===== src/rtl/dct_pkg.sv =====
// Shared types and constants for the DCT/IDCT block sequencer.
package dct_pkg;

    typedef enum logic [1:0] {
        IDLE  = 2'd0,
        LOAD  = 2'd1,
        WAIT  = 2'd2,
        DRAIN = 2'd3
    } state_e;

    localparam int unsigned BLOCK_SIZE = 64;
    localparam int unsigned CNT_W      = $clog2(BLOCK_SIZE);
    localparam int unsigned BLK_W      = 16;
    localparam int unsigned OUT_W      = 8;
    localparam int unsigned PIX_MSB    = 17;
    localparam int unsigned PIX_LSB    = 10;

endpackage


===== src/rtl/apx_window.sv =====
// Flags whether the current block index lies in [APX_START, APX_END).
module apx_window
    import dct_pkg::*;
#(
    parameter int unsigned APX_START = 0,
    parameter int unsigned APX_END   = 0
) (
    input  logic [BLK_W-1:0] blk_count_i,
    output logic             apx_c_o
);

    localparam bit          WinEn = (APX_END > APX_START);
    localparam int unsigned Span  = WinEn ? (APX_END - APX_START) : 0;

    logic [31:0] offset_c;
    logic        borrow_c;
    logic [31:0] unused_diff_c;

    // Borrow out of (offset - Span) means offset < Span; indices below START wrap high.
    assign offset_c                  = 32'(blk_count_i) - 32'(APX_START);
    assign {borrow_c, unused_diff_c} = 33'(offset_c) - 33'(Span);
    assign apx_c_o                   = WinEn && borrow_c;

endmodule


===== src/rtl/dct_idct_sequencer.sv =====
// Feeds 64-sample blocks into a DCT/IDCT pipeline, waits for the IDCT result,
// drains 64 output pixels and keeps a saturating completed-block count.
module dct_idct_sequencer
    import dct_pkg::*;
#(
    parameter int unsigned BitWidth  = 31,
    parameter int unsigned APX_START = 0,
    parameter int unsigned APX_END   = 0,
    parameter int unsigned TIMEOUT   = 4096
) (
    input  logic                 clk,
    input  logic                 reset,
    input  logic                 pix_valid,
    input  logic [BitWidth:0]    pix_data,
    output logic                 pix_ready,
    output logic                 dct_start,
    output logic [BitWidth:0]    dct_din,
    input  logic                 dct_reading,
    input  logic                 dct_done,
    input  logic                 idct_done,
    input  logic [BitWidth:0]    idct_dout,
    output logic                 rapx,
    output logic                 out_valid,
    output logic [OUT_W-1:0]     out_pix,
    output logic [BLK_W-1:0]     blk_count,
    output logic                 busy,
    output logic                 timeout_err
);

    localparam int unsigned WaitW = (TIMEOUT > 1) ? $clog2(TIMEOUT) : 1;

    state_e             state_q, state_d;
    logic [CNT_W-1:0]   sample_cnt_q, sample_cnt_d;
    logic [CNT_W-1:0]   out_cnt_q, out_cnt_d;
    logic [WaitW-1:0]   wait_cnt_q, wait_cnt_d;
    logic               rapx_q, rapx_d;
    logic               out_valid_q, out_valid_d;
    logic [OUT_W-1:0]   out_pix_q, out_pix_d;
    logic [BLK_W-1:0]   blk_count_q, blk_count_d;
    logic               timeout_err_q, timeout_err_d;
    logic               dct_start_q;
    logic               busy_q;
    logic               apx_c;
    logic               accept_c;
    logic               unused_c;

    apx_window #(
        .APX_START (APX_START),
        .APX_END   (APX_END)
    ) u_apx_window (
        .blk_count_i (blk_count_q),
        .apx_c_o     (apx_c)
    );

    // Handshake is combinational on dct_reading so the DCT can throttle per cycle.
    assign pix_ready = (state_q == LOAD) && dct_reading;
    assign accept_c  = pix_valid && pix_ready;
    assign dct_din   = pix_data;

    // dct_done is observed only; upper/lower idct_dout bits are not consumed.
    assign unused_c  = ^{dct_done, idct_dout};

    always_comb begin
        state_d       = state_q;
        sample_cnt_d  = sample_cnt_q;
        out_cnt_d     = out_cnt_q;
        wait_cnt_d    = wait_cnt_q;
        rapx_d        = rapx_q;
        out_valid_d   = 1'b0;
        out_pix_d     = out_pix_q;
        blk_count_d   = blk_count_q;
        timeout_err_d = timeout_err_q;

        case (state_q)
            IDLE: begin
                if (pix_valid) begin
                    state_d      = LOAD;
                    rapx_d       = apx_c;
                    sample_cnt_d = '0;
                end
            end
            LOAD: begin
                if (accept_c) begin
                    sample_cnt_d = sample_cnt_q + CNT_W'(1);
                    if (sample_cnt_q == CNT_W'(BLOCK_SIZE - 1)) begin
                        state_d    = WAIT;
                        wait_cnt_d = '0;
                    end
                end
            end
            WAIT: begin
                if (idct_done) begin
                    state_d   = DRAIN;
                    out_cnt_d = '0;
                end else if (wait_cnt_q == WaitW'(TIMEOUT - 1)) begin
                    state_d       = IDLE;
                    timeout_err_d = 1'b1;
                end else begin
                    wait_cnt_d = wait_cnt_q + WaitW'(1);
                end
            end
            DRAIN: begin
                // A low idct_done simply stalls the drain.
                if (idct_done) begin
                    out_valid_d = 1'b1;
                    out_pix_d   = idct_dout[PIX_MSB:PIX_LSB];
                    out_cnt_d   = out_cnt_q + CNT_W'(1);
                    if (out_cnt_q == CNT_W'(BLOCK_SIZE - 1)) begin
                        state_d = IDLE;
                        if (blk_count_q != {BLK_W{1'b1}}) begin
                            blk_count_d = blk_count_q + BLK_W'(1);
                        end
                    end
                end
            end
            default: state_d = IDLE;
        endcase
    end

    always_ff @(posedge clk) begin
        if (reset) begin
            state_q       <= IDLE;
            sample_cnt_q  <= '0;
            out_cnt_q     <= '0;
            wait_cnt_q    <= '0;
            rapx_q        <= 1'b0;
            out_valid_q   <= 1'b0;
            out_pix_q     <= '0;
            blk_count_q   <= '0;
            timeout_err_q <= 1'b0;
            dct_start_q   <= 1'b0;
            busy_q        <= 1'b0;
        end else begin
            state_q       <= state_d;
            sample_cnt_q  <= sample_cnt_d;
            out_cnt_q     <= out_cnt_d;
            wait_cnt_q    <= wait_cnt_d;
            rapx_q        <= rapx_d;
            out_valid_q   <= out_valid_d;
            out_pix_q     <= out_pix_d;
            blk_count_q   <= blk_count_d;
            timeout_err_q <= timeout_err_d;
            dct_start_q   <= (state_d == LOAD);
            busy_q        <= (state_d != IDLE);
        end
    end

    assign dct_start   = dct_start_q;
    assign rapx        = rapx_q;
    assign out_valid   = out_valid_q;
    assign out_pix     = out_pix_q;
    assign blk_count   = blk_count_q;
    assign busy        = busy_q;
    assign timeout_err = timeout_err_q;

endmodule


===== config.mk =====
export PLATFORM = asap7
export DESIGN_NAME = dct_idct_sequencer
export DESIGN_NICKNAME = d
export VERILOG_FILES = /design/src/rtl/dct_pkg.sv /design/src/rtl/apx_window.sv /design/src/rtl/dct_idct_sequencer.sv
export SDC_FILE = /design/constraint.sdc
export NUM_CORES = 1
export LEC_CHECK = 0
export ABC_AREA = 1
export BUFFER_PORTS_ARGS = -buffer_cell BUFx2_ASAP7_75t_R
export CORE_MARGIN = 1
export CORE_UTILIZATION = 45
export CORNER = BC
export CTS_CLUSTER_DIAMETER = 5
export DETAILED_ROUTE_END_ITERATION = 6
export GPL_TIMING_DRIVEN = 0
export PLACE_DENSITY_LB_ADDON = 0.15
export RECOVER_POWER = 50
export SETUP_SLACK_MARGIN = 5.0
export SLEW_MARGIN = 5
export SYNTH_ARGS = -nofsm -noshare
export SYNTH_HDL_FRONTEND = slang
export SYNTH_SLANG_ARGS = --single-unit

===== constraint.sdc =====
# times in ps, capacitances in fF
create_clock -name clk -period 440 [get_ports clk]
set_clock_uncertainty 20 [all_clocks]
set_input_delay 22 -clock clk [delete_from_list [all_inputs] [get_ports clk]]
set_output_delay 22 -clock clk [all_outputs]
set_load 3 [all_outputs]

==> results of run 1 <==
kinds of logic after synthesis:
group           after synthesis
simple gates                156
buf+inv                     112
compound gates               77
flops                        54
xor+xnor                     17
other cells                   1
synth_stat cells:
| library cell | instances | share of area |
|---|---|---|
| NOR3x1 | 3 | 0.0098 |
| OA22x2 | 1 | 0.0030 |
| OAI21x1 | 11 | 0.026 |
| AND4x1 | 1 | 0.0021 |
| NAND3x1 | 5 | 0.016 |
| OA211x2 | 9 | 0.021 |
| BUFx12f | 1 | 0.0053 |
| NAND3x2 | 1 | 0.0059 |
| AOI211x1 | 1 | 0.0036 |
| OA21x2 | 2 | 0.0042 |
| XNOR2x2 | 1 | 0.0033 |
| AND2x2 | 7 | 0.012 |
| AOI21x1 | 34 | 0.081 |
| OR2x2 | 2 | 0.0036 |
| XOR2x2 | 16 | 0.052 |
| AO32x1 | 3 | 0.0071 |
| NAND2x2 | 6 | 0.018 |
| BUFx2 | 39 | 0.058 |
| NAND2x1 | 72 | 0.13 |
| AOI221x1 | 1 | 0.0042 |
| INVx3 | 1 | 0.0015 |
| AO22x1 | 1 | 0.0027 |
| NOR2x2 | 8 | 0.024 |
| TIELOx1 | 1 | 0.00089 |
| OR4x1 | 1 | 0.0021 |
| DFFHQNx1 | 54 | 0.32 |
| AND3x1 | 8 | 0.014 |
| NOR2x1 | 42 | 0.075 |
| AO21x1 | 14 | 0.025 |
| BUFx6f | 2 | 0.0059 |
| BUFx3 | 1 | 0.0018 |
| INVx2 | 7 | 0.0083 |
| INVx1 | 61 | 0.054 |
path summary, 6_finish.rpt:
| check | from | to | slack, ps |
|---|---|---|---|
| worst min-delay path | idct_done | out_cnt_q[5] | 4 |
| worst max-delay path | blk_count[0] | blk_count[13] | 192 |
| worst min register to register | wait_cnt_q[11] | wait_cnt_q[11] | 18 |
| worst max register to register | blk_count[0] | blk_count[13] | 192 |
layout make-up:
type / count / share of cell area
buffer: 43 / 0.05845
tap: 76 / 0.03717
inverter: 69 / 0.05185
tie: 1 / 0.0007337
sequential: 54 / 0.2641
timing repair buffer: 103 / 0.1259
clock buffer: 8 / 0.01321
multi-input combinational: 250 / 0.4485
power groups by stage:
stage / clock, uW / sequential [uW] / combinational (uW)
CTS: 101 / 190 / 63.0
floorplan: 0 / 197 / 43.0
detailed placement: 0 / 197 / 57.9
global route: 106 / 190 / 65.6
finish: 99.3 / 190 / 62.9
global placement: 0 / 197 / 57.6
tightest hold or removal path, stage by stage:
cell and delay, ps:
BUFx2 10, BUFx2 14, AND2x2 14, AO21x1 11, AOI221x1 10
timing repair:
item / 4_1_cts / 5_1_grt
resized for setup: 0 / 0
hold buffers: 30 / 0
hold endpoints to repair: 22 / 0
setup endpoints to repair: 0 / 0
stage by stage:
step	cells	util	hold slack, ps	total power, uW
2_1_floorplan	417	-	13.08	240.1
3_3_place_gp	566	0.5303	16.30	254.9
3_5_place_dp	566	0.5303	16.42	255.2
4_1_cts	604	0.5581	2.206	354.6
5_1_grt	604	0.5575	2.795	361.7
6_report	604	0.5575	4.372	352.4
registers in the layout, indices dropped and copies added, names as in the netlist:
| name | flops |
|---|---|
| out_valid | 1 |
| timeout_err | 1 |
| out_cnt_q | 6 |
| blk_count | 16 |
| busy | 1 |
| dct_start | 1 |
| sample_cnt_q | 6 |
| wait_cnt_q | 12 |
| state_q | 2 |
| out_pix | 8 |
per-layer routing:
| layer | up-vias | global-route usage |
|---|---|---|
| M2 | 1780 | 0.1561 |
| M4 | 45 | 0.03579 |
| M7 | - | 0 |
| M5 | 0 | 0.02722 |
| M1 | 1473 | - |
| M3 | 170 | 0.1496 |
| M6 | 0 | 0 |
==> results.json, run 1 <==
{
  "synthSimpleGateAreaFrac": 0.3108,
  "fin_nets": 597,
  "die_area_sq_um": 155.1,
  "drc": 0,
  "syn-num-nets": 487,
  "max_freq_ghz": 4.039,
  "wl_m2_microns": 352,
  "hold_path_class": "input pin to register",
  "diodes": 0,
  "drive_gt1_frac": 0.3996,
  "cp_slowest_stage_delay_ps": 56,
  "worstPathCellList": "NOR2x2, NAND2x2, NOR2x2, NAND3x2, NOR2x2, NOR2x2, BUFx12f, OAI21x1, AOI21x1",
  "setup_violations": 0,
  "grt_pass1_vias": 3564,
  "numCtsBuffers": 5,
  "tightestPinTransition_ps": 72.53,
  "place_area_sq_um": 56.70,
  "p_comb_frac": 0.179,
  "vdd.ir_drop.worst_mv": 2.277,
  "synth.yosys.seq_area_share": 0.3203,
  "fin_crit_sh": 0.5626,
  "gp_congestion": 0.5250,
  "synth-adder-area-share": 0,
  "setup_ws_ps": 192.4,
  "multi_input_area_sq_um": 26.74,
  "end_kind": "register",
  "synth_xor_area_frac": 0.05546,
  "slew_headroom": 0.7733,
  "drt-initial-drc-count": 23,
  "swShare": 0.2716,
  "power_switching_uw": 95.70,
  "reg2reg_depth": 9,
  "rsz0062_at_grt": "false",
  "rows": 38,
  "finalInstanceArea_sq_um": 59.62,
  "worstPathArrival_ps": 261,
  "wl_m4_microns": 101,
  "maxUsedRoutingLayer": "M5",
  "seqCellArea_sq_um": 15.75,
  "p_clk_frac": 0.282,
  "leakage_uw": 0.03585,
  "floorplan.initialDensity": 0.4598,
  "grt_max_degree": 16,
  "critical_path_depth": 9,
  "ant_nets": 0,
  "port_buffers": 73,
  "clk_pin_slew_ps": 36,
  "io_pins": 132,
  "cts_buffer_depth": 2,
  "outcome": "completed",
  "critPathBufInv": 1,
  "mostFrequentLayoutCells": "148 x BUFx2, 72 x NAND2x1, 65 x INVx1",
  "cts_post_setup_buffers_inserted": 0,
  "grt.total_usage": 0.07521,
  "yosys_warnings": 1,
  "root_buffer": "BUFx2",
  "die_width_microns": 12.45,
  "intPower_uw": 256.7,
  "htreeDepth": 2,
  "final_common_cell": "BUFx2",
  "vias": 3468,
  "seqPwrFrac": 0.540,
  "synth.distinct_cells": 33,
  "grt_pass1_wl_mm": 1.523,
  "cts_tree": "done",
  "cap_viol_max_count": 0,
  "routed_wl_microns": 918,
  "overflow": 0,
  "cp_slowest_cell": "DFFHQNx1",
  "place_hpwl_microns": 703.2,
  "critPathRequiredTime_ps": 453,
  "postSynthAreaPerCell_sq_um": 0.1179,
  "crit_fanout": 10,
  "die_h_microns": 12.45,
  "clock_latency_ps": 44,
  "crit_type": "register to register",
  "setup_tns_ps": 0,
  "critPathLaunchType": "register",
  "synth-compound-area-share": 0.1776,
  "vias_per_cell": 5.742,
  "syn_area_sq_um": 49.16,
  "synth_comb_area_leader": "simple AND/OR/NAND/NOR gates",
  "synth_cells": 417,
  "core_area_sq_um": 106.9,
  "crit_family": "simple AND/OR/NAND/NOR gates",
  "holdPathStages": 5,
  "synth_seq_cells": 54,
  "wl_per_cell_microns": 1.520,
  "place_ws_ps": 197.7,
  "cpMostUsedCell": "NOR2x2",
  "hold_violations": 0,
  "area.growth.synth_to_final_pct": 21.26,
  "min_period_ps": 247.6,
  "fill_cells": 579,
  "wl_m3_microns": 422,
  "maxSlewViolCount": 0,
  "p_per_area_mw_per_mm2": 5911,
  "dr.pass1.iters": 2,
  "cts.sinks": 54
}
Power figures use the tool's default switching activity.
==> run 2: changes to the inputs <==
==> constraint.sdc (replaced) <==
# times in ps, capacitances in fF
create_clock -name clk -period 216 [get_ports clk]
set_clock_uncertainty 20 [all_clocks]
set_input_delay 10.8 -clock clk [delete_from_list [all_inputs] [get_ports clk]]
set_output_delay 10.8 -clock clk [all_outputs]
set_load 3 [all_outputs]
==> results.json, run 2 (same netlist as run 1, synthesis figures left out) <==
{
  "die_width_microns": 12.45,
  "grt_busiest_layer": "M3",
  "core_area_sq_um": 106.9,
  "grt_pass1_wl_mm": 1.543,
  "cts_tree": "done",
  "critPathLaunchType": "register",
  "slew_headroom": 0.8123,
  "mostFrequentLayoutCells": "157 x BUFx2, 60 x INVx1, 57 x NAND2x1",
  "cp_slowest_stage_delay_ps": 49,
  "grtUsagem2": 0.1537,
  "cp_slowest_cell": "DFFHQNx1",
  "outcome": "completed",
  "critPathBufInv": 1,
  "hold_violations": 0,
  "dr.pass1.iters": 3,
  "port_buffers": 73,
  "end_kind": "register",
  "root_buffer": "BUFx2",
  "wl_per_cell_microns": 1.463,
  "tightestPinTransition_ps": 60.06,
  "max_freq_ghz": 4.815,
  "holdWs_ps": 1.635,
  "crit_family": "simple AND/OR/NAND/NOR gates",
  "floorplan.initialDensity": 0.4598,
  "numCtsBuffers": 5,
  "cap_viol_max_count": 0,
  "seqCellArea_sq_um": 15.79,
  "grt.total_usage": 0.07611,
  "grt_use_m4": 0.04263,
  "io_pins": 132,
  "m3_usage": 0.1564,
  "crit_type": "register to register",
  "ant_nets": 0,
  "clk_pin_slew_ps": 36,
  "drt-initial-drc-count": 31,
  "grt_max_degree": 16,
  "place_area_sq_um": 56.95,
  "rows": 38,
  "maxSlewViolCount": 0,
  "multi_input_area_sq_um": 27.86,
  "hold_path_class": "input pin to register",
  "vdd.ir_drop.worst_mv": 4.395,
  "critPathRequiredTime_ps": 228,
  "leakage_uw": 0.04415,
  "fill_cells": 595,
  "grt_pass1_vias": 3678,
  "worstPathCellList": "NOR2x2, NAND2x2, NOR2x2, NAND2x2, OAI21x1, NAND2x2, BUFx6f, NAND2x1, AOI21x1",
  "area.growth.synth_to_final_pct": 33.78,
  "worstPathArrival_ps": 220,
  "finalInstanceArea_sq_um": 65.77,
  "place_hpwl_microns": 685.1,
  "gp_congestion": 0.5288,
  "vias": 3704,
  "vias_per_cell": 5.604,
  "final_cells": 661,
  "diodes": 0,
  "cts.sinks": 54,
  "rsz0062_at_grt": "true",
  "overflow": 0,
  "drive_gt1_frac": 0.5009,
  "clock_latency_ps": 44,
  "final_core_util": 0.6151,
  "placedCellCount": 566,
  "crit_fanout": 7,
  "drc": 0,
  "die_area_sq_um": 155.1,
  "routed_wl_microns": 967,
  "fin_crit_sh": 0.9616,
  "setup_violations": 0,
  "die_h_microns": 12.45,
  "cpMostUsedCell": "NAND2x2",
  "total_power_uw": 700.5,
  "cts_buffer_depth": 2,
  "fin_nets": 654,
  "final_common_cell": "BUFx2",
  "p_per_area_mw_per_mm2": 10650,
  "htreeDepth": 2,
  "largest_reg_flops": 16,
  "min_period_ps": 207.7
}
==> run 2: changes by cell type in the layout (fill, tap and decap cells not counted), sizes merged <==
cell / delta
BUF: +56
INV: +1
==> run 2: layer usage <==
layer | routed length [microns] | vias to the layer above
M1 | - | 1586
M2 | 369 | 1912
M3 | 464 | 167
M4 | 100 | 39
M5 | 33 | 0
M6 | 0 | 0
M7 | 0 | -
==> run 2: what timing repair did <==
item,4_1_cts,5_1_grt
cloned,2,0
setup endpoints to repair,33,28
setup buffers,26,20
hold buffers,38,1
endpoints found under the hold margin,29,1
pin swaps,17,22
gates resized for setup,15,13
==> run 2: per-stage QoR <==
stage | setup TNS (ps) | setup slack [ps]
2_1_floorplan | -85.94 | -7.811
3_3_place_gp | -336.1 | -22.22
3_5_place_dp | -368.4 | -24.23
4_1_cts | 0 | 5.537
5_1_grt | 0 | 0.8282
6_report | 0 | 8.304
==> run 2: final cells by class <==
cell class                 count  area share
multi-input combinational    250      0.4236
sequential                    54      0.2401
timing repair buffer         160      0.1906
buffer                        43     0.05409
inverter                      69     0.04833
tap                           76     0.03370
clock buffer                   7    0.007759
clock inverter                 1    0.001108
tie                            1   0.0006650
==> run 2: path summary, 6_finish.rpt <==
kind / startpoint / end / cells past startpoint / slack, ps
max: wait_cnt_q[1] / wait_cnt_q[4] / 9 / 8
min: reset / wait_cnt_q[3] / 5 / 2
max reg2reg: wait_cnt_q[1] / wait_cnt_q[4] / 9 / 8
min reg2reg: blk_count[15] / blk_count[15] / 1 / 18
==> run 2: where the power goes <==
part / leakage, uW / total [uW] / switching [uW] / internal [uW]
logic: 0.0348 / 144 / 73.9 / 70.0
registers: 0.00902 / 387 / 3.38 / 384
clock network: 0.000353 / 169 / 123 / 46.4
total: 0.0442 / 701 / 200 / 500
==> run 2: tightest hold or removal path, cell delays in order <==
cell	delay (ps)
BUFx2	10
BUFx2	12
BUFx2	12
BUFx2	23
AOI21x1	9
==> run 3: changes to the inputs <==
--- a/config.mk
+++ b/config.mk
@@ -15,6 +15,7 @@
 export GPL_TIMING_DRIVEN = 0
 export PLACE_DENSITY_LB_ADDON = 0.15
 export RECOVER_POWER = 50
+export REMOVE_ABC_BUFFERS = 1
 export SETUP_SLACK_MARGIN = 5.0
 export SLEW_MARGIN = 5
 export SYNTH_ARGS = -nofsm -noshare
==> results.json, run 3 (same netlist as run 1, synthesis figures left out) <==
{
  "place_hpwl_microns": 717.9,
  "reg2reg_setup_slack_ps": 8,
  "rsz0062_at_grt": "true",
  "reg2reg_depth": 9,
  "grt.total_usage": 0.08471,
  "cp_slowest_cell": "DFFHQNx1",
  "cpMostUsedCell": "NAND2x2",
  "crit_fanout": 7,
  "fill_cells": 583,
  "cts_tree": "done",
  "worstReg2RegStart": "wait_cnt_q[1]",
  "outcome": "completed",
  "cts.sinks": 54,
  "mostFrequentLayoutCells": "93 x BUFx2, 65 x NAND2x1, 61 x INVx1",
  "htreeDepth": 2,
  "fin_crit_sh": 0.9644,
  "critPathRequiredTime_ps": 228,
  "worstPathArrival_ps": 221,
  "p_comb_frac": 0.146,
  "leakage_uw": 0.04157,
  "vias": 3468,
  "startpoint": "wait_cnt_q[1]",
  "cap_viol_max_count": 0,
  "place_ws_ps": -48.72,
  "clk_pin_slew_ps": 35,
  "routed_wl_mm": 1.036,
  "overflow": 0,
  "numCtsBuffers": 5,
  "power_switching_uw": 186.2,
  "die_area_sq_um": 155.1,
  "setup_violations": 0,
  "dr.pass1.iters": 3,
  "fin_nets": 594,
  "seqPwrFrac": 0.538,
  "min_from": "pix_data[7]",
  "hold_path_class": "input pin to output port",
  "grt_max_degree": 25,
  "critPathBufInv": 1,
  "p_per_area_mw_per_mm2": 11820,
  "diodes": 0,
  "die_width_microns": 12.45,
  "intPower_uw": 538.0,
  "place_area_sq_um": 50.88,
  "die_h_microns": 12.45,
  "final_common_cell": "BUFx2",
  "tightestPinTransition_ps": 120.9,
  "rows": 38,
  "maxSlewViolCount": 0,
  "wl_m3_microns": 410,
  "io_pins": 132,
  "drt-initial-drc-count": 39,
  "hold_violations": 0,
  "crit_type": "register to register",
  "root_buffer": "BUFx2",
  "cp_slowest_stage_delay_ps": 53,
  "wl_m2_microns": 375,
  "vdd.ir_drop.worst_mv": 6.484,
  "setup_ws_ps": 7.683,
  "min_period_ps": 208.3,
  "gp_congestion": 0.5081,
  "clock_latency_ps": 45,
  "floorplan.initialDensity": 0.4598,
  "finalInstanceArea_sq_um": 61.28,
  "core_area_sq_um": 106.9,
  "holdPathStages": 0,
  "wl_m4_microns": 128,
  "drive_gt1_frac": 0.4267,
  "final_core_util": 0.5731,
  "crit_family": "simple AND/OR/NAND/NOR gates",
  "port_buffers": 41,
  "cts_buffer_depth": 2,
  "grt_pass1_wl_mm": 1.639,
  "ant_nets": 0,
  "drc": 0,
  "worstPathCellList": "NOR2x2, NAND2x2, NOR2x2, NAND2x2, OAI21x1, NAND2x2, BUFx6f, NAND2x1, AOI21x1",
  "rr_endpoint": "wait_cnt_q[7]",
  "wl_per_cell_microns": 1.724,
  "p_clk_frac": 0.316,
  "largest_reg_flops": 16,
  "grt_pass1_vias": 3395,
  "end_kind": "register",
  "area.growth.synth_to_final_pct": 24.64,
  "slew_headroom": 0.6222,
  "holdWs_ps": 1.681,
  "vias_per_cell": 5.770,
  "max_freq_ghz": 4.800,
  "critPathLaunchType": "register",
  "total_power_uw": 724.2,
  "swShare": 0.2571,
  "hold_end": "dct_din[7]"
}
-- run 3: cell types whose count changed in the layout (fill, tap and decap cells not counted) --
cell,delta
BUFx3,+1
BUFx2,-64
INVx2,-1
AND3x4,+1
BUFx6f,+2
NAND3x2,-1
BUFx24,+1
BUFx12f,-1
NAND2x2,-8
BUFx4f,+1
NAND2x1,+8
INVx1,+1
AND3x1,-1
NAND3x1,+1
-- run 3: metrics by stage --
stage,instances,setup TNS [ps]
after floorplan,374,-263.1
after global placement,491,-1250
after detailed placement,491,-1347
after CTS,581,0
after global routing,601,0
final,601,0
-- run 3: worst max-delay path by stage --
stage                                 to  slack [ps]  cells after the start
after global routing        blk_count[2]        0.07                      9
after global placement     wait_cnt_q[7]         -47                      8
final                      wait_cnt_q[7]           8                      9
after floorplan           wait_cnt_q[10]         -21                      8
after detailed placement   wait_cnt_q[2]         -49                      5
after CTS                  wait_cnt_q[7]           5                      9
-- run 3: timing repair --
action / 4_1_cts / 5_1_grt
setup buffers: 36 / 19
hold endpoints to repair: 42 / 0
cloned: 0 / 1
endpoints found under the setup margin: 42 / 27
pin swaps: 11 / 16
gates resized for setup: 11 / 11
hold buffers: 46 / 0
-- run 3: power by group through the flow --
stage / registers (uW) / logic, uW / clock network [uW]
after floorplan: 405 / 52.3 / 0
final: 390 / 106 / 229
after detailed placement: 405 / 73.2 / 0
after global routing: 390 / 111 / 243
after CTS: 390 / 99.2 / 233
after global placement: 405 / 73.0 / 0
-- run 3: layout make-up --
| type | count | area [sq um] | area share |
|---|---|---|---|
| multi-input cells | 250 | 27.38 | 0.4468 |
| flip-flops and latches | 54 | 15.79 | 0.2577 |
| repair buffers | 143 | 11.74 | 0.1915 |
| inverters | 69 | 3.164 | 0.05163 |
| well taps | 76 | 2.216 | 0.03616 |
| clock buffers | 7 | 0.8748 | 0.01428 |
| clock inverters | 1 | 0.07290 | 0.001190 |
| tie cells | 1 | 0.04374 | 0.0007138 |
-- run 3: metal layers --
layer / vias up / GRT usage / part of all wire
M4: 65 / 0.05474 / 0.12
M6: 10 / 0.06095 / 0.075
M5: 32 / 0.01960 / 0.040
M3: 127 / 0.1397 / 0.40
M1: 1467 / - / -
M7: - / 0 / 0.00097
M2: 1767 / 0.1710 / 0.36
